===== config.mk =====
export PLATFORM = ihp-sg13g2
export DESIGN_NAME = axi_rt_req_arbiter_flat
export DESIGN_NICKNAME = d
export VERILOG_FILES = /design/src/rtl/axi_rt_req_arbiter_if.sv /design/src/rtl/axi_rt_req_arbiter.sv /design/src/flat_wrapper.sv
export SDC_FILE = /design/constraint.sdc
export NUM_CORES = 1
export LEC_CHECK = 0
export BUFFER_PORTS_ARGS = -buffer_cell sg13g2_buf_2
export CORE_UTILIZATION = 45
export DETAILED_ROUTE_END_ITERATION = 12
export PLACE_DENSITY = 0.81
export SYNTH_ARGS = -nofsm -noshare
export SYNTH_HDL_FRONTEND = slang
export SYNTH_SLANG_ARGS = --single-unit

===== constraint.sdc =====
create_clock -name aclk -period 3.8 [get_ports aclk]
set_clock_uncertainty 0.1 [all_clocks]
set_input_delay 0.57 -clock aclk [delete_from_list [all_inputs] [get_ports aclk]]
set_output_delay 0.57 -clock aclk [all_outputs]
set_load 0.02 [all_outputs]

===== src/rtl/axi_rt_req_arbiter_if.sv =====
// Bundle of requester-side and AXI manager-side signals for axi_rt_req_arbiter.
// The master modport is the arbiter's view; slave is the view of whatever
// sits around it (requesters plus the AXI subordinate).
interface axi_rt_req_arbiter_if #(
   parameter int NUM_REQ    = 4,
   parameter int ADDR_WIDTH = 16,
   parameter int DATA_WIDTH = 32,
   parameter int ID_WIDTH   = 4
);
   localparam int STRB_W = DATA_WIDTH / 8;

   logic [NUM_REQ-1:0]            req_valid;
   logic [NUM_REQ-1:0]            req_ready;
   logic [NUM_REQ-1:0]            req_write;
   logic [NUM_REQ*ADDR_WIDTH-1:0] req_addr;
   logic [NUM_REQ*DATA_WIDTH-1:0] req_wdata;
   logic [NUM_REQ*STRB_W-1:0]     req_wstrb;
   logic [NUM_REQ-1:0]            rsp_valid;
   logic [DATA_WIDTH-1:0]         rsp_rdata;
   logic [1:0]                    rsp_resp;
   logic                          busy;

   logic                  awvalid, awready;
   logic [ID_WIDTH-1:0]   awid;
   logic [ADDR_WIDTH-1:0] awaddr;
   logic [7:0]            awlen;
   logic [2:0]            awsize;
   logic [1:0]            awburst;
   logic                  wvalid, wready;
   logic [DATA_WIDTH-1:0] wdata;
   logic [STRB_W-1:0]     wstrb;
   logic                  wlast;
   logic                  bvalid, bready;
   logic [ID_WIDTH-1:0]   bid;
   logic [1:0]            bresp;
   logic                  arvalid, arready;
   logic [ID_WIDTH-1:0]   arid;
   logic [ADDR_WIDTH-1:0] araddr;
   logic [7:0]            arlen;
   logic [2:0]            arsize;
   logic [1:0]            arburst;
   logic                  rvalid, rready;
   logic [ID_WIDTH-1:0]   rid;
   logic [DATA_WIDTH-1:0] rdata;
   logic [1:0]            rresp;
   logic                  rlast;

   modport master (
      input  req_valid, req_write, req_addr, req_wdata, req_wstrb,
      output req_ready, rsp_valid, rsp_rdata, rsp_resp, busy,
      output awvalid, awid, awaddr, awlen, awsize, awburst,
      input  awready,
      output wvalid, wdata, wstrb, wlast,
      input  wready,
      input  bvalid, bid, bresp,
      output bready,
      output arvalid, arid, araddr, arlen, arsize, arburst,
      input  arready,
      input  rvalid, rid, rdata, rresp, rlast,
      output rready
   );

   modport slave (
      output req_valid, req_write, req_addr, req_wdata, req_wstrb,
      input  req_ready, rsp_valid, rsp_rdata, rsp_resp, busy,
      input  awvalid, awid, awaddr, awlen, awsize, awburst,
      output awready,
      input  wvalid, wdata, wstrb, wlast,
      output wready,
      output bvalid, bid, bresp,
      input  bready,
      input  arvalid, arid, araddr, arlen, arsize, arburst,
      output arready,
      output rvalid, rid, rdata, rresp, rlast,
      input  rready
   );
endinterface


===== src/rtl/axi_rt_req_arbiter.sv =====
// Round-robin arbiter sharing one single-beat AXI manager port between
// NUM_REQ register-access requesters, one transaction outstanding at a time.
//
// state   | meaning
// --------+----------------------------------------------------------
// S_IDLE  | no transaction; arbitrate and grant combinationally
// S_WR    | AW and W presented, each dropped after its own handshake
// S_WRESP | both AW and W accepted, waiting for B
// S_RD    | AR presented, waiting for arready
// S_RDATA | AR accepted, waiting for R
module axi_rt_req_arbiter #(
   parameter int NUM_REQ    = 4,
   parameter int ADDR_WIDTH = 16,
   parameter int DATA_WIDTH = 32,
   parameter int ID_WIDTH   = 4
) (
   input logic                  aclk,
   input logic                  aresetn,
   axi_rt_req_arbiter_if.master bus
);
   localparam int STRB_W = DATA_WIDTH / 8;
   localparam int IDX_W  = $clog2(NUM_REQ);
   localparam logic [2:0] AXSIZE = 3'($clog2(STRB_W));
   localparam logic [ADDR_WIDTH-1:0] ALIGN_MASK = ~ADDR_WIDTH'(STRB_W - 1);

   typedef enum logic [2:0] {S_IDLE, S_WR, S_WRESP, S_RD, S_RDATA} state_t;

   state_t                state_q, state_d;
   logic [IDX_W-1:0]      rr_ptr_q, rr_ptr_d;
   logic                  awvalid_q, awvalid_d;
   logic                  wvalid_q, wvalid_d;
   logic                  arvalid_q, arvalid_d;
   logic [IDX_W-1:0]      idx_q;
   logic [ADDR_WIDTH-1:0] addr_q;
   logic [DATA_WIDTH-1:0] wdata_q;
   logic [STRB_W-1:0]     wstrb_q;
   logic [NUM_REQ-1:0]    rsp_valid_q;
   logic [DATA_WIDTH-1:0] rsp_rdata_q;
   logic [1:0]            rsp_resp_q;
   logic [1:0]            rst_sync_q;
   logic                  rst_n;

   logic                  found, grant, b_hs, r_hs;
   logic [IDX_W-1:0]      win_idx;
   logic [IDX_W:0]        sum;
   logic [ADDR_WIDTH-1:0] addr_a  [NUM_REQ];
   logic [DATA_WIDTH-1:0] wdata_a [NUM_REQ];
   logic [STRB_W-1:0]     wstrb_a [NUM_REQ];
   logic                  unused_ok;

   // Reset asserts immediately, releases two edges after aresetn rises.
   always_ff @(posedge aclk or negedge aresetn) begin
      if (!aresetn) rst_sync_q <= '0;
      else          rst_sync_q <= {rst_sync_q[0], 1'b1};
   end
   assign rst_n = rst_sync_q[1];

   for (genvar g = 0; g < NUM_REQ; g++) begin : g_unpack
      assign addr_a[g]  = bus.req_addr[g*ADDR_WIDTH +: ADDR_WIDTH];
      assign wdata_a[g] = bus.req_wdata[g*DATA_WIDTH +: DATA_WIDTH];
      assign wstrb_a[g] = bus.req_wstrb[g*STRB_W +: STRB_W];
   end

   // Pick the first valid requester at or after the pointer, wrapping.
   always_comb begin
      found   = 1'b0;
      win_idx = '0;
      sum     = '0;
      for (int k = 0; k < NUM_REQ; k++) begin
         sum = {1'b0, rr_ptr_q} + (IDX_W+1)'(k);
         if (sum >= (IDX_W+1)'(NUM_REQ)) sum = sum - (IDX_W+1)'(NUM_REQ);
         if (!found && bus.req_valid[sum[IDX_W-1:0]]) begin
            found   = 1'b1;
            win_idx = sum[IDX_W-1:0];
         end
      end
   end

   assign grant = rst_n && (state_q == S_IDLE) && found;

   // Next-state and channel-valid sequencing.
   always_comb begin
      state_d   = state_q;
      rr_ptr_d  = rr_ptr_q;
      awvalid_d = awvalid_q;
      wvalid_d  = wvalid_q;
      arvalid_d = arvalid_q;
      b_hs      = 1'b0;
      r_hs      = 1'b0;
      case (state_q)
         S_IDLE: begin
            if (grant) begin
               rr_ptr_d = (win_idx == IDX_W'(NUM_REQ - 1)) ? '0 : win_idx + 1'b1;
               if (bus.req_write[win_idx]) begin
                  state_d   = S_WR;
                  awvalid_d = 1'b1;
                  wvalid_d  = 1'b1;
               end else begin
                  state_d   = S_RD;
                  arvalid_d = 1'b1;
               end
            end
         end
         S_WR: begin
            if (awvalid_q && bus.awready) awvalid_d = 1'b0;
            if (wvalid_q && bus.wready)   wvalid_d  = 1'b0;
            if (!awvalid_d && !wvalid_d)  state_d   = S_WRESP;
         end
         S_WRESP: begin
            if (bus.bvalid) begin
               b_hs    = 1'b1;
               state_d = S_IDLE;
            end
         end
         S_RD: begin
            if (bus.arready) begin
               arvalid_d = 1'b0;
               state_d   = S_RDATA;
            end
         end
         S_RDATA: begin
            if (bus.rvalid) begin
               r_hs    = 1'b1;
               state_d = S_IDLE;
            end
         end
         default: state_d = S_IDLE;
      endcase
   end

   // FSM state, pointer and channel valids.
   always_ff @(posedge aclk or negedge rst_n) begin
      if (!rst_n) begin
         state_q   <= S_IDLE;
         rr_ptr_q  <= '0;
         awvalid_q <= 1'b0;
         wvalid_q  <= 1'b0;
         arvalid_q <= 1'b0;
      end else begin
         state_q   <= state_d;
         rr_ptr_q  <= rr_ptr_d;
         awvalid_q <= awvalid_d;
         wvalid_q  <= wvalid_d;
         arvalid_q <= arvalid_d;
      end
   end

   // Capture the winner's payload at grant; register the completion pulse.
   always_ff @(posedge aclk or negedge rst_n) begin
      if (!rst_n) begin
         idx_q       <= '0;
         addr_q      <= '0;
         wdata_q     <= '0;
         wstrb_q     <= '0;
         rsp_valid_q <= '0;
         rsp_rdata_q <= '0;
         rsp_resp_q  <= '0;
      end else begin
         if (grant) begin
            idx_q   <= win_idx;
            addr_q  <= addr_a[win_idx] & ALIGN_MASK;
            wdata_q <= wdata_a[win_idx];
            wstrb_q <= wstrb_a[win_idx];
         end
         rsp_valid_q <= '0;
         if (b_hs || r_hs) begin
            rsp_valid_q <= NUM_REQ'(1) << idx_q;
            rsp_rdata_q <= r_hs ? bus.rdata : '0;
            rsp_resp_q  <= r_hs ? bus.rresp : bus.bresp;
         end
      end
   end

   // IDs and rlast carry no information with a single transaction in flight.
   assign unused_ok = ^{bus.bid, bus.rid, bus.rlast};

   assign bus.req_ready = grant ? (NUM_REQ'(1) << win_idx) : '0;
   assign bus.rsp_valid = rsp_valid_q;
   assign bus.rsp_rdata = rsp_rdata_q;
   assign bus.rsp_resp  = rsp_resp_q;
   assign bus.busy      = (state_q != S_IDLE) || grant;

   assign bus.awvalid = awvalid_q;
   assign bus.awid    = ID_WIDTH'(idx_q);
   assign bus.awaddr  = addr_q;
   assign bus.awlen   = 8'h00;
   assign bus.awsize  = awvalid_q ? AXSIZE : 3'd0;
   assign bus.awburst = awvalid_q ? 2'b01 : 2'b00;
   assign bus.wvalid  = wvalid_q;
   assign bus.wdata   = wdata_q;
   assign bus.wstrb   = wstrb_q;
   assign bus.wlast   = wvalid_q;
   assign bus.bready  = (state_q == S_WRESP);
   assign bus.arvalid = arvalid_q;
   assign bus.arid    = ID_WIDTH'(idx_q);
   assign bus.araddr  = addr_q;
   assign bus.arlen   = 8'h00;
   assign bus.arsize  = arvalid_q ? AXSIZE : 3'd0;
   assign bus.arburst = arvalid_q ? 2'b01 : 2'b00;
   assign bus.rready  = (state_q == S_RDATA);
endmodule


===== src/flat_wrapper.sv =====
// flat-port wrapper written by rule: the top's interface ports become plain ports
module axi_rt_req_arbiter_flat 
#(
   parameter int NUM_REQ    = 4,
   parameter int ADDR_WIDTH = 16,
   parameter int DATA_WIDTH = 32,
   parameter int ID_WIDTH   = 4
)
  (aclk, aresetn, bus_req_valid, bus_req_write, bus_req_addr, bus_req_wdata, bus_req_wstrb, bus_req_ready, bus_rsp_valid, bus_rsp_rdata, bus_rsp_resp, bus_busy, bus_awvalid, bus_awid, bus_awaddr, bus_awlen, bus_awsize, bus_awburst, bus_awready, bus_wvalid, bus_wdata, bus_wstrb, bus_wlast, bus_wready, bus_bvalid, bus_bid, bus_bresp, bus_bready, bus_arvalid, bus_arid, bus_araddr, bus_arlen, bus_arsize, bus_arburst, bus_arready, bus_rvalid, bus_rid, bus_rdata, bus_rresp, bus_rlast, bus_rready);
  axi_rt_req_arbiter_if #(.NUM_REQ(NUM_REQ), .ADDR_WIDTH(ADDR_WIDTH), .DATA_WIDTH(DATA_WIDTH), .ID_WIDTH(ID_WIDTH)) bus_i ();
  input logic aclk;
  input logic aresetn;
  input wire logic [$bits(bus_i.req_valid)-1:0] bus_req_valid;
  input wire logic [$bits(bus_i.req_write)-1:0] bus_req_write;
  input wire logic [$bits(bus_i.req_addr)-1:0] bus_req_addr;
  input wire logic [$bits(bus_i.req_wdata)-1:0] bus_req_wdata;
  input wire logic [$bits(bus_i.req_wstrb)-1:0] bus_req_wstrb;
  output wire logic [$bits(bus_i.req_ready)-1:0] bus_req_ready;
  output wire logic [$bits(bus_i.rsp_valid)-1:0] bus_rsp_valid;
  output wire logic [$bits(bus_i.rsp_rdata)-1:0] bus_rsp_rdata;
  output wire logic [$bits(bus_i.rsp_resp)-1:0] bus_rsp_resp;
  output wire logic [$bits(bus_i.busy)-1:0] bus_busy;
  output wire logic [$bits(bus_i.awvalid)-1:0] bus_awvalid;
  output wire logic [$bits(bus_i.awid)-1:0] bus_awid;
  output wire logic [$bits(bus_i.awaddr)-1:0] bus_awaddr;
  output wire logic [$bits(bus_i.awlen)-1:0] bus_awlen;
  output wire logic [$bits(bus_i.awsize)-1:0] bus_awsize;
  output wire logic [$bits(bus_i.awburst)-1:0] bus_awburst;
  input wire logic [$bits(bus_i.awready)-1:0] bus_awready;
  output wire logic [$bits(bus_i.wvalid)-1:0] bus_wvalid;
  output wire logic [$bits(bus_i.wdata)-1:0] bus_wdata;
  output wire logic [$bits(bus_i.wstrb)-1:0] bus_wstrb;
  output wire logic [$bits(bus_i.wlast)-1:0] bus_wlast;
  input wire logic [$bits(bus_i.wready)-1:0] bus_wready;
  input wire logic [$bits(bus_i.bvalid)-1:0] bus_bvalid;
  input wire logic [$bits(bus_i.bid)-1:0] bus_bid;
  input wire logic [$bits(bus_i.bresp)-1:0] bus_bresp;
  output wire logic [$bits(bus_i.bready)-1:0] bus_bready;
  output wire logic [$bits(bus_i.arvalid)-1:0] bus_arvalid;
  output wire logic [$bits(bus_i.arid)-1:0] bus_arid;
  output wire logic [$bits(bus_i.araddr)-1:0] bus_araddr;
  output wire logic [$bits(bus_i.arlen)-1:0] bus_arlen;
  output wire logic [$bits(bus_i.arsize)-1:0] bus_arsize;
  output wire logic [$bits(bus_i.arburst)-1:0] bus_arburst;
  input wire logic [$bits(bus_i.arready)-1:0] bus_arready;
  input wire logic [$bits(bus_i.rvalid)-1:0] bus_rvalid;
  input wire logic [$bits(bus_i.rid)-1:0] bus_rid;
  input wire logic [$bits(bus_i.rdata)-1:0] bus_rdata;
  input wire logic [$bits(bus_i.rresp)-1:0] bus_rresp;
  input wire logic [$bits(bus_i.rlast)-1:0] bus_rlast;
  output wire logic [$bits(bus_i.rready)-1:0] bus_rready;
  assign bus_i.req_valid = bus_req_valid;
  assign bus_i.req_write = bus_req_write;
  assign bus_i.req_addr = bus_req_addr;
  assign bus_i.req_wdata = bus_req_wdata;
  assign bus_i.req_wstrb = bus_req_wstrb;
  assign bus_req_ready = bus_i.req_ready;
  assign bus_rsp_valid = bus_i.rsp_valid;
  assign bus_rsp_rdata = bus_i.rsp_rdata;
  assign bus_rsp_resp = bus_i.rsp_resp;
  assign bus_busy = bus_i.busy;
  assign bus_awvalid = bus_i.awvalid;
  assign bus_awid = bus_i.awid;
  assign bus_awaddr = bus_i.awaddr;
  assign bus_awlen = bus_i.awlen;
  assign bus_awsize = bus_i.awsize;
  assign bus_awburst = bus_i.awburst;
  assign bus_i.awready = bus_awready;
  assign bus_wvalid = bus_i.wvalid;
  assign bus_wdata = bus_i.wdata;
  assign bus_wstrb = bus_i.wstrb;
  assign bus_wlast = bus_i.wlast;
  assign bus_i.wready = bus_wready;
  assign bus_i.bvalid = bus_bvalid;
  assign bus_i.bid = bus_bid;
  assign bus_i.bresp = bus_bresp;
  assign bus_bready = bus_i.bready;
  assign bus_arvalid = bus_i.arvalid;
  assign bus_arid = bus_i.arid;
  assign bus_araddr = bus_i.araddr;
  assign bus_arlen = bus_i.arlen;
  assign bus_arsize = bus_i.arsize;
  assign bus_arburst = bus_i.arburst;
  assign bus_i.arready = bus_arready;
  assign bus_i.rvalid = bus_rvalid;
  assign bus_i.rid = bus_rid;
  assign bus_i.rdata = bus_rdata;
  assign bus_i.rresp = bus_rresp;
  assign bus_i.rlast = bus_rlast;
  assign bus_rready = bus_i.rready;
  axi_rt_req_arbiter #(.NUM_REQ(NUM_REQ), .ADDR_WIDTH(ADDR_WIDTH), .DATA_WIDTH(DATA_WIDTH), .ID_WIDTH(ID_WIDTH)) u_core (.aclk(aclk), .aresetn(aresetn), .bus(bus_i));
endmodule

===== ihp-sg13g2_excerpts/config.mk =====
# From ihp-sg13g2/config.mk (excerpt)
# A value set with ?= is a default, which the design's own settings replace.
export DONT_USE_CELLS += \
sg13g2_lgcp_1 \
sg13g2_sighold \
sg13g2_slgcp_1 \
sg13g2_dfrbp_2
export MIN_ROUTING_LAYER    ?= Metal2
export MAX_ROUTING_LAYER    ?= Metal5

===== ihp-sg13g2_excerpts/tech.lef =====
# From ihp-sg13g2/lef/sg13g2_tech.lef (excerpt)
LAYER Metal2
  TYPE ROUTING ;
  DIRECTION VERTICAL ;
  PITCH 0.48 ;
  WIDTH 0.20 ;
END Metal2
LAYER Metal3
  TYPE ROUTING ;
  DIRECTION HORIZONTAL ;
  PITCH 0.42 ;
  WIDTH 0.20 ;
END Metal3
LAYER Metal4
  TYPE ROUTING ;
  DIRECTION VERTICAL ;
  PITCH 0.48 ;
  WIDTH 0.20 ;
END Metal4
LAYER Metal5
  TYPE ROUTING ;
  DIRECTION HORIZONTAL ;
  PITCH 0.42 ;
  WIDTH 0.20 ;
END Metal5
# From ihp-sg13g2/lef/sg13g2_stdcell.lef (excerpt)
SITE CoreSite
  CLASS CORE ;
  SIZE 0.48 BY 3.78 ;
END CoreSite

===== ihp-sg13g2_excerpts/setRC.tcl =====
# From ihp-sg13g2/setRC.tcl (excerpt)
# Resistance in kohm and capacitance in pF, per um of wire. Final timing uses extracted values instead.
set_layer_rc -layer Metal2 -resistance 2.53519E-03 -capacitance 1.69121E-04
set_layer_rc -layer Metal3 -resistance 1.54329E-03 -capacitance 1.82832E-04
set_layer_rc -layer Metal4 -resistance 6.31424E-04 -capacitance 1.66454E-04
set_layer_rc -layer Metal5 -resistance 6.84051E-04 -capacitance 8.57431E-05
set_wire_rc -signal -resistance 2.07259E-03 -capacitance 1.73072E-04
set_wire_rc -clock -resistance 2.48603E-03 -capacitance 1.44812E-04

===== ihp-sg13g2_excerpts/cells.lib =====
/* Excerpt of the cell library that the flow read, with its values unchanged. Cells: for some kinds
   of gate, the type with the most instances after synthesis. Some cells of the worst setup path
   after layout are included. Delay tables are given for some arcs of that path, cut to the rows and
   columns near its slews and loads. The other tables are samples, cut to their first index points.
   Everything else is left out. */
/* ihp-sg13g2/lib/sg13g2_stdcell_typ_1p20V_25C.lib */
library (sg13g2_stdcell_typ_1p20V_25C) {
  delay_model : table_lookup;
  capacitive_load_unit (1,pf);
  leakage_power_unit : "1pW";
  time_unit : "1ns";
  voltage_unit : "1V";
  input_threshold_pct_fall : 50;
  input_threshold_pct_rise : 50;
  nom_temperature : 25;
  nom_voltage : 1.2;
  output_threshold_pct_fall : 50;
  output_threshold_pct_rise : 50;
  slew_lower_threshold_pct_fall : 20;
  slew_lower_threshold_pct_rise : 20;
  slew_upper_threshold_pct_fall : 80;
  slew_upper_threshold_pct_rise : 80;
  operating_conditions (sg13g2_stdcell_typ_1p20V_25C) {
    process : 1;
    temperature : 25;
    voltage : 1.2;
  }
  lu_table_template (TIMING_DELAY_7x7ds1) {
    variable_1 : input_net_transition;
    variable_2 : total_output_net_capacitance;
  }
  power_lut_template (passive_POWER_7x1ds1) {
    variable_1 : input_transition_time;
  }
  cell (sg13g2_buf_1) {
    area : 7.2576;
    cell_leakage_power : 110.317;
    pin (X) {
      direction : "output";
      function : "A";
    }
    pin (A) {
      direction : "input";
      capacitance : 0.00226339;
    }
  }
  cell (sg13g2_buf_2) {
    area : 9.072;
    pin (X) {
      direction : "output";
      function : "A";
      timing () {
        related_pin : "A";
        timing_sense : positive_unate;
        timing_type : combinational;
        cell_fall (TIMING_DELAY_7x7ds1) {
          index_1 ("0.0186, 0.0966, 0.174");
          index_2 ("0.001, 0.0468");
          values ( \
            "0.0610477, 0.122568", \
            "0.0973287, 0.160149", \
            "0.121182, 0.185907" \
          );
        }
      }
    }
    pin (A) {
      direction : "input";
      capacitance : 0.00261926;
    }
  }
  cell (sg13g2_dfrbpq_1) {
    area : 48.9888;
    cell_leakage_power : 510.516;
    pin (Q) {
      direction : "output";
      function : "IQ";
    }
    pin (CLK) {
      direction : "input";
      capacitance : 0.00276968;
      internal_power () {
        rise_power (passive_POWER_7x1ds1) {
          index_1 ("0.0186, 0.0966");
          values ( \
            "0.0110468, 0.0106605" \
          );
        }
      }
    }
    pin (D) {
      direction : "input";
      capacitance : 0.00141962;
    }
    pin (RESET_B) {
      direction : "input";
      capacitance : 0.00508666;
    }
    ff (IQ,IQN) {
      clear : "RESET_B'";
      clocked_on : "CLK";
      next_state : "D";
    }
  }
  cell (sg13g2_mux2_1) {
    area : 18.144;
    cell_leakage_power : 246.339;
    pin (X) {
      direction : "output";
      function : "(!S*A0)+(S*A1)";
    }
    pin (A0) {
      direction : "input";
      capacitance : 0.00278055;
    }
    pin (A1) {
      direction : "input";
      capacitance : 0.00288461;
    }
    pin (S) {
      direction : "input";
      capacitance : 0.00505031;
    }
  }
  cell (sg13g2_nand2b_1) {
    area : 9.072;
    pin (Y) {
      direction : "output";
      function : "!(!A_N*B)";
      timing () {
        related_pin : "A_N";
        timing_sense : positive_unate;
        timing_type : combinational;
        cell_rise (TIMING_DELAY_7x7ds1) {
          index_1 ("0.0966, 0.174");
          index_2 ("0.001, 0.0234");
          values ( \
            "0.0854411, 0.151485", \
            "0.106475, 0.173123" \
          );
        }
      }
    }
    pin (A_N) {
      direction : "input";
      capacitance : 0.00224218;
    }
    pin (B) {
      direction : "input";
      capacitance : 0.00302537;
    }
  }
  cell (sg13g2_nor3_1) {
    area : 9.072;
    pin (Y) {
      direction : "output";
      function : "!(A+B+C)";
      timing () {
        related_pin : "A";
        timing_sense : negative_unate;
        timing_type : combinational;
        cell_fall (TIMING_DELAY_7x7ds1) {
          index_1 ("0.0966, 0.174");
          index_2 ("0.001, 0.0234, 0.039");
          values ( \
            "0.0590057, 0.125673, 0.161481", \
            "0.0774816, 0.161785, 0.203353" \
          );
        }
      }
    }
    pin (A) {
      direction : "input";
      capacitance : 0.00301098;
    }
    pin (B) {
      direction : "input";
      capacitance : 0.00302226;
    }
    pin (C) {
      direction : "input";
      capacitance : 0.00289876;
    }
  }
  cell (sg13g2_o21ai_1) {
    area : 9.072;
    cell_leakage_power : 126.64;
    pin (Y) {
      direction : "output";
      function : "!((A1+A2)*B1)";
    }
    pin (A1) {
      direction : "input";
      capacitance : 0.00337155;
    }
    pin (A2) {
      direction : "input";
      capacitance : 0.0033406;
    }
    pin (B1) {
      direction : "input";
      capacitance : 0.00320963;
    }
  }
  cell (sg13g2_or3_1) {
    area : 12.7008;
    pin (X) {
      direction : "output";
      function : "(A+B+C)";
      timing () {
        related_pin : "C";
        timing_sense : positive_unate;
        timing_type : combinational;
        cell_rise (TIMING_DELAY_7x7ds1) {
          index_1 ("0.0966, 0.174");
          index_2 ("0.001, 0.0234, 0.039");
          values ( \
            "0.0926472, 0.159668, 0.203109", \
            "0.11542, 0.183625, 0.2273" \
          );
        }
      }
    }
    pin (A) {
      direction : "input";
      capacitance : 0.00259423;
    }
    pin (B) {
      direction : "input";
      capacitance : 0.00252763;
    }
    pin (C) {
      direction : "input";
      capacitance : 0.00240308;
    }
  }
}

# Word level (Yosys, flattened, before mapping)
# Cells that the tools add are included.
[totals]
reg_bits = 100
out_inout_bits = 151
input_bits = 268
[classes]
muxes = 63
shift = 2
n_eq_ne = 12
bitwise_logic = 1
n_lt_le_gt_ge = 10
add_sub_neg = 8
reduce_logical = 23
[op_table]
columns = ["operator", "count"]
rows = [
  ["$mux 32", 3],
  ["$bmux 32 s2", 1],
  ["$bmux 16 s2", 1],
  ["$mux 16", 2],
  ["$mux 2", 13],
  ["$mux 1", 24],
  ["$mux 4", 4],
  ["$lt 2x3->1 const B", 5],
  ["$mux 3", 5],
  ["$pmux 3 s5", 1],
  ["$ge 3x3->1 const B", 4],
  ["$bmux 1 s2", 5],
  ["$ne 2x2->1 const B", 5],
  ["$bmux 4 s2", 1],
  ["$logic_and 1x1->1", 8],
  ["$shl 1x2->4 const A", 2],
  ["$sub 2x1->2 const B", 4],
  ["$add 2x2->3 const B", 2],
  ["$eq 3x2->1 const B", 2],
  ["$pmux 1 s2", 3],
  ["$logic_not 1->1", 5],
  ["$reduce_and 5->1", 1],
  ["$ne 2x1->1 const B", 2],
  ["$reduce_and 4->1", 1],
  ["other kinds (13)", 15],
]

# Logic depth before layout (Yosys ltp)
[logic_depth]
depth_word = 19
mapped_depth = 9

# Least setup slack after synthesis
# Ideal clock, no wire load.
[synth_path]
path_kind = "reg-to-output"
startpoint = "reg u_core.rst_sync_q[1]"
endpoint = "out bus_req_ready[3]"
required_time_ps = 3130
t_arrival_ps = 2680
n_path_buf = 3
stages_incl_launch_ff = 7
slack_ps = 450
cell_sequence = "dfrbpq_1 -> nand2b_1 -> or3_1 -> buf_2 -> buf_4 -> buf_2 -> nor3_1"
[synth_via]
elab_chain_len = 3
[synth_rtl]
columns = ["item", "line_no", "source"]
rows = [
  ["start: declaration", "axi_rt_req_arbiter.sv:40", "logic [1:0] rst_sync_q;"],
  ["start signal: assignment", "axi_rt_req_arbiter.sv:54", "else rst_sync_q <= {rst_sync_q[0], 1'b1};"],
  ["$logic_and 1x1->1 (2 in a row)", "axi_rt_req_arbiter.sv:79", "assign grant = rst_n && (state_q == S_IDLE) && found;"],
  ["$mux 4", "axi_rt_req_arbiter.sv:177", "assign bus.req_ready = grant ? (NUM_REQ'(1) << win_idx) : '0;"],
  ["end: declaration", "flat_wrapper.sv:18", "output wire logic [$bits(bus_i.req_ready)-1:0] bus_req_ready;"],
]
# No other way between the ends.

# Worst setup path after layout
[layout_path]
startpoint = "in bus_req_valid[3]"
endpoint = "out bus_req_ready[3]"
[layout_via]
elab_chain_len = 14
word_cells_on_any_way = 25
[layout_rtl]
columns = ["item", "line_no", "source"]
rows = [
  ["start: declaration", "flat_wrapper.sv:13", "input wire logic [$bits(bus_i.req_valid)-1:0] bus_req_valid;"],
  ["$bmux 1 s2", "axi_rt_req_arbiter.sv:72", "if (!found && bus.req_valid[sum[IDX_W-1:0]]) begin"],
  ["$mux 1 (implied by the code)", "axi_rt_req_arbiter.sv:72", ""],
  ["$mux 1", "axi_rt_req_arbiter.sv:72", ""],
  ["$logic_not 1->1", "axi_rt_req_arbiter.sv:72", ""],
  ["$logic_and 1x1->1", "axi_rt_req_arbiter.sv:72", ""],
  ["$mux 1", "axi_rt_req_arbiter.sv:72", ""],
  ["$logic_not 1->1", "axi_rt_req_arbiter.sv:72", ""],
  ["$logic_and 1x1->1", "axi_rt_req_arbiter.sv:72", ""],
  ["$mux 1", "axi_rt_req_arbiter.sv:72", ""],
  ["$logic_not 1->1", "axi_rt_req_arbiter.sv:72", ""],
  ["$logic_and 1x1->1", "axi_rt_req_arbiter.sv:72", ""],
  ["$mux 2 / $mux 1 (equally long branches)", "axi_rt_req_arbiter.sv:72", ""],
  ["$shl 1x2->4 / $logic_and 1x1->1 (equally long branches)", "axi_rt_req_arbiter.sv:177, axi_rt_req_arbiter.sv:79", ""],
  ["$mux 4 (*)", "axi_rt_req_arbiter.sv:177", ""],
]
# Every way passes the cells marked *; elsewhere a longest branch is shown, timed or not. The select of a mux whose other input is x is not followed.

# Cells and area after synthesis, for the excerpt's cell types
[synth_cells_by_type]
columns = ["cell_type", "count", "total_area_um2"]
rows = [
  ["dfrbpq_1", 100, 4898.9],
  ["buf_1", 61, 442.7],
  ["mux2_1", 51, 925.3],
  ["o21ai_1", 44, 399.2],
  ["buf_2", 15, 136.1],
  ["nor3_1", 9, 81.6],
  ["nand2b_1", 5, 45.4],
  ["or3_1", 1, 12.7],
  ["types not in the excerpt (27)", 280, 3458.7],
  ["total", 566, 10400.6],
]

# Worst setup path after layout, arc by arc
# Extracted parasitics: loads include the wires, and delays are computed at the effective capacitance, not at the whole load.
[layout_launch]
path_kind = "input-to-output"
port_arrival_ns = 0.5700
[layout_path_arcs]
columns = ["cell_type", "arc", "edge_in_out", "wire_delay_in_ns", "in_slew_ns", "fanout", "load_cap_pF", "cell_delay_ns", "out_arrival_ns"]
rows = [
  ["buf_2", "A to X", "fall to fall", 0.0002, 0.0004, 7, 0.0274, 0.0876, 0.6578],
  ["nor4_1", "A to Y", "fall to rise", 0.0004, 0.0532, 1, 0.0060, 0.1864, 0.8446],
  ["nand2b_1", "A_N to Y", "rise to rise", 0.0001, 0.1588, 4, 0.0202, 0.1590, 1.0037],
  ["or3_1", "C to X", "rise to rise", 0.0002, 0.0977, 3, 0.0118, 0.1253, 1.1292],
  ["buf_1", "A to X", "rise to rise", 0.0002, 0.0588, 7, 0.0361, 0.1680, 1.2974],
  ["buf_1", "A to X", "rise to rise", 0.0003, 0.1525, 8, 0.0375, 0.2037, 1.5014],
  ["nor3_1", "A to Y", "rise to fall", 0.0002, 0.1585, 1, 0.0031, 0.0814, 1.5830],
  ["buf_2", "A to X", "fall to fall", 0.0000, 0.0517, 1, 0.0314, 0.1170, 1.7000],
]
[layout_path_end]
t_arrival_ns = 1.7010
required_time_ns = 3.1300
slack_ns = 1.4290

==> impl_metrics.tcl <==
set metrics [dict create \
    clkTransAtPathRegs_ps 30 \
    clock_sinks 100 \
    fin_area_sq_um 14100 \
    startpoint "bus_req_valid[3]" \
    start_kind "primary input" \
    cts_made_buffers 17 \
    postSynthCellCount 566 \
    fp-row-count 39 \
    wl_metal3_um 13800 \
    layout-drive-gt1-share 0.410 \
    grt_first_pass_wirelength_um 41100 \
    track_usage 0.105 \
    cpPeakStageDelay_ps 200 \
    min_from "u_core.rst_sync_q[0]" \
    route.metal4.wl_um 539 \
    dp_worst_setup_slack_ps 1430 \
    layout_common_cells "371 x buf_2, 100 x dfrbpq_1, 66 x buf_1, 54 x inv_1, 51 x mux2_1" \
    dr_total_vias 5289 \
    numPortBuffers 371 \
    grt-ovfl-total 0 \
    final_common_cell "buf_2" \
    final.min_clock_period_ps 2370 \
    die_h_um 187 \
    crit_fanout 8 \
    instances_no_fill 963 \
    tightest_slew_ps 536 \
    ios 419 \
    cp-end-kind "primary output" \
    cap_violations 0 \
    cts_buffer_depth 2 \
    hold_viol 0 \
    fmax_mhz 422 \
    period_share 0.624 \
    r2r-start "u_core.rr_ptr_q[1]" \
    min_path_type "flop to flop" \
    worstSetupPathType "primary input to primary output" \
    drv_fanout 1 \
    drtIter0Drc 267 \
    fillers 1113 \
    htree_levels 4 \
    cts_tree "done" \
    cts_hold_buf 0 \
    worstPathRequired_ps 3130 \
    cp.arrival_ps 1700 \
    start_util 0.465 \
    grt_max_degree 17 \
    irDropWorstVdd_mv 6.94 \
    finalWirelength_um 29200 \
    postLayoutCoreUtil 0.631 \
    drv_slew 0 \
    antenna_found_initial 0 \
    firstDrtPassIters 4 \
    ctsResizeCount 0 \
    ys_ff_latch 100 \
    violations "fanout limit" \
    whs_ps 92.0 \
    tns_ps 0 \
    place_inst 934 \
    rsz0062_at_grt "no" \
    place.gp.congestion 0.644 \
    yosys_warnings 1 \
    p_leak_nw 624 \
    crit_family "buffers and inverters" \
    power_mw 4.85 \
    hpwl_um 25100 \
    root_buffer "buf_8" \
    insertion_delay_ps 300 \
    die_area_sq_um 35000 \
    area_growth_pct 35.7 \
    wl_metal2_um 14900 \
    grt_pass1_vias 5645 \
    status "finished, violations left" \
    coreArea_sq_um 22400 \
    fin_nets 1221 \
    wl_per_cell_um 30.3 \
    antenna_cells 0 \
    vias_per_cell 5.49 \
    die_w_um 187 \
    path_cells "buf_2, nor4_1, nand2b_1, or3_1, buf_1, buf_1, nor3_1, buf_2" \
    critPathSlowestCell "buf_1" \
    synth_seq_area_share 0.471 \
    slew_headroom 0.786 \
    ant_nets 0 \
    syn-cell-area_sq_um 10400 \
    worst_slack_ps 1430 \
    crit_buf_inv 4 \
    ys_types 35 \
    setup_viol 0 \
    place_area_sq_um 13300 \
    taps 0 \
    drc_errors 0 \
    syn_area_per_cell_sq_um 18.4 \
    pwr_density_cell_nw_per_um2 343 \
    cts_setup_buffers 0 \
]
[synthesized netlist by cell type]
cell type / number / area share
a21o_1: 6 / 0.0073
and2_1: 5 / 0.0044
and3_1: 2 / 0.0024
buf_4: 10 / 0.014
buf_2: 15 / 0.013
tielo: 1 / 0.00070
nor3_1: 9 / 0.0079
mux2_1: 51 / 0.089
o21ai_1: 44 / 0.038
buf_8: 5 / 0.011
buf_1: 61 / 0.043
a21o_2: 1 / 0.0014
a22oi_1: 36 / 0.038
mux4_1: 15 / 0.055
and2_2: 1 / 0.0010
nand2b_1: 5 / 0.0044
nand2_1: 44 / 0.031
nor2b_1: 39 / 0.034
or2_1: 3 / 0.0026
buf_16: 7 / 0.031
or3_1: 1 / 0.0012
nand3b_1: 1 / 0.0012
nand2_2: 1 / 0.0010
dfrbpq_1: 100 / 0.47
nand3_1: 1 / 0.00087
nor4_1: 1 / 0.0010
inv_1: 42 / 0.022
nand4_1: 1 / 0.0010
nor2b_2: 2 / 0.0024
nor2_1: 8 / 0.0056
nor3_2: 1 / 0.0016
tiehi: 1 / 0.00070
a221oi_1: 40 / 0.056
mux2_2: 1 / 0.0019
a21oi_1: 5 / 0.0044
[logic make-up after synthesis]
| group | share of synthesized area |
|---|---|
| buffers and inverters | 0.133 |
| AO/OA/AOI/OAI | 0.145 |
| AND/OR/NAND/NOR | 0.103 |
| flip-flops | 0.471 |
| multiplexers | 0.146 |
| other | 0.00140 |
[registers in the layout, indices dropped and copies added, names as in the netlist, 2 cells and up]
signal	count
u_core.bus.araddr	14
u_core.bus.rsp_rdata	32
u_core.bus.wstrb	4
u_core.idx_q	2
u_core.state_q	3
u_core.bus.wdata	32
u_core.rr_ptr_q	2
u_core.bus.rsp_valid	4
u_core.rst_sync_q	2
u_core.bus.rsp_resp	2
[worst paths after layout]
path,end,slack [ps],cells after the start
hold reg to reg,u_core.rst_sync_q[1],90,0
min in group asynchronous,u_core.rst_sync_q[0],350,1
max in group asynchronous,u_core.bus.araddr[11],2400,4
hold / removal,u_core.rst_sync_q[1],90,0
setup / recovery,bus_req_ready[3],1430,8
setup reg to reg,u_core.bus.wdata[31],1900,9
[layer usage]
metal | up-vias | part of all wire | GRT usage
Metal1 | 2805 | - | -
Metal2 | 2394 | 0.51 | 0.253
Metal3 | 90 | 0.47 | 0.174
Metal4 | 0 | 0.018 | 0.000898
Metal5 | - | 0 | 0
[where the power goes]
part	switching, mW	internal, mW
registers	0.162	1.97
logic	0.972	0.783
clock network	0.317	0.639
total	1.45	3.40
[area by class of cell]
cell class / instances / area [sq um] / area share
Sequential cell: 100 / 4900 / 0.347
Multi-Input combinational cell: 324 / 4100 / 0.291
Timing Repair Buffer: 437 / 3840 / 0.272
Clock buffer: 17 / 749 / 0.0531
Inverter: 42 / 229 / 0.0162
Tie cell: 31 / 225 / 0.0159
Clock inverter: 12 / 65.3 / 0.00463
Power figures use the tool's default switching activity.
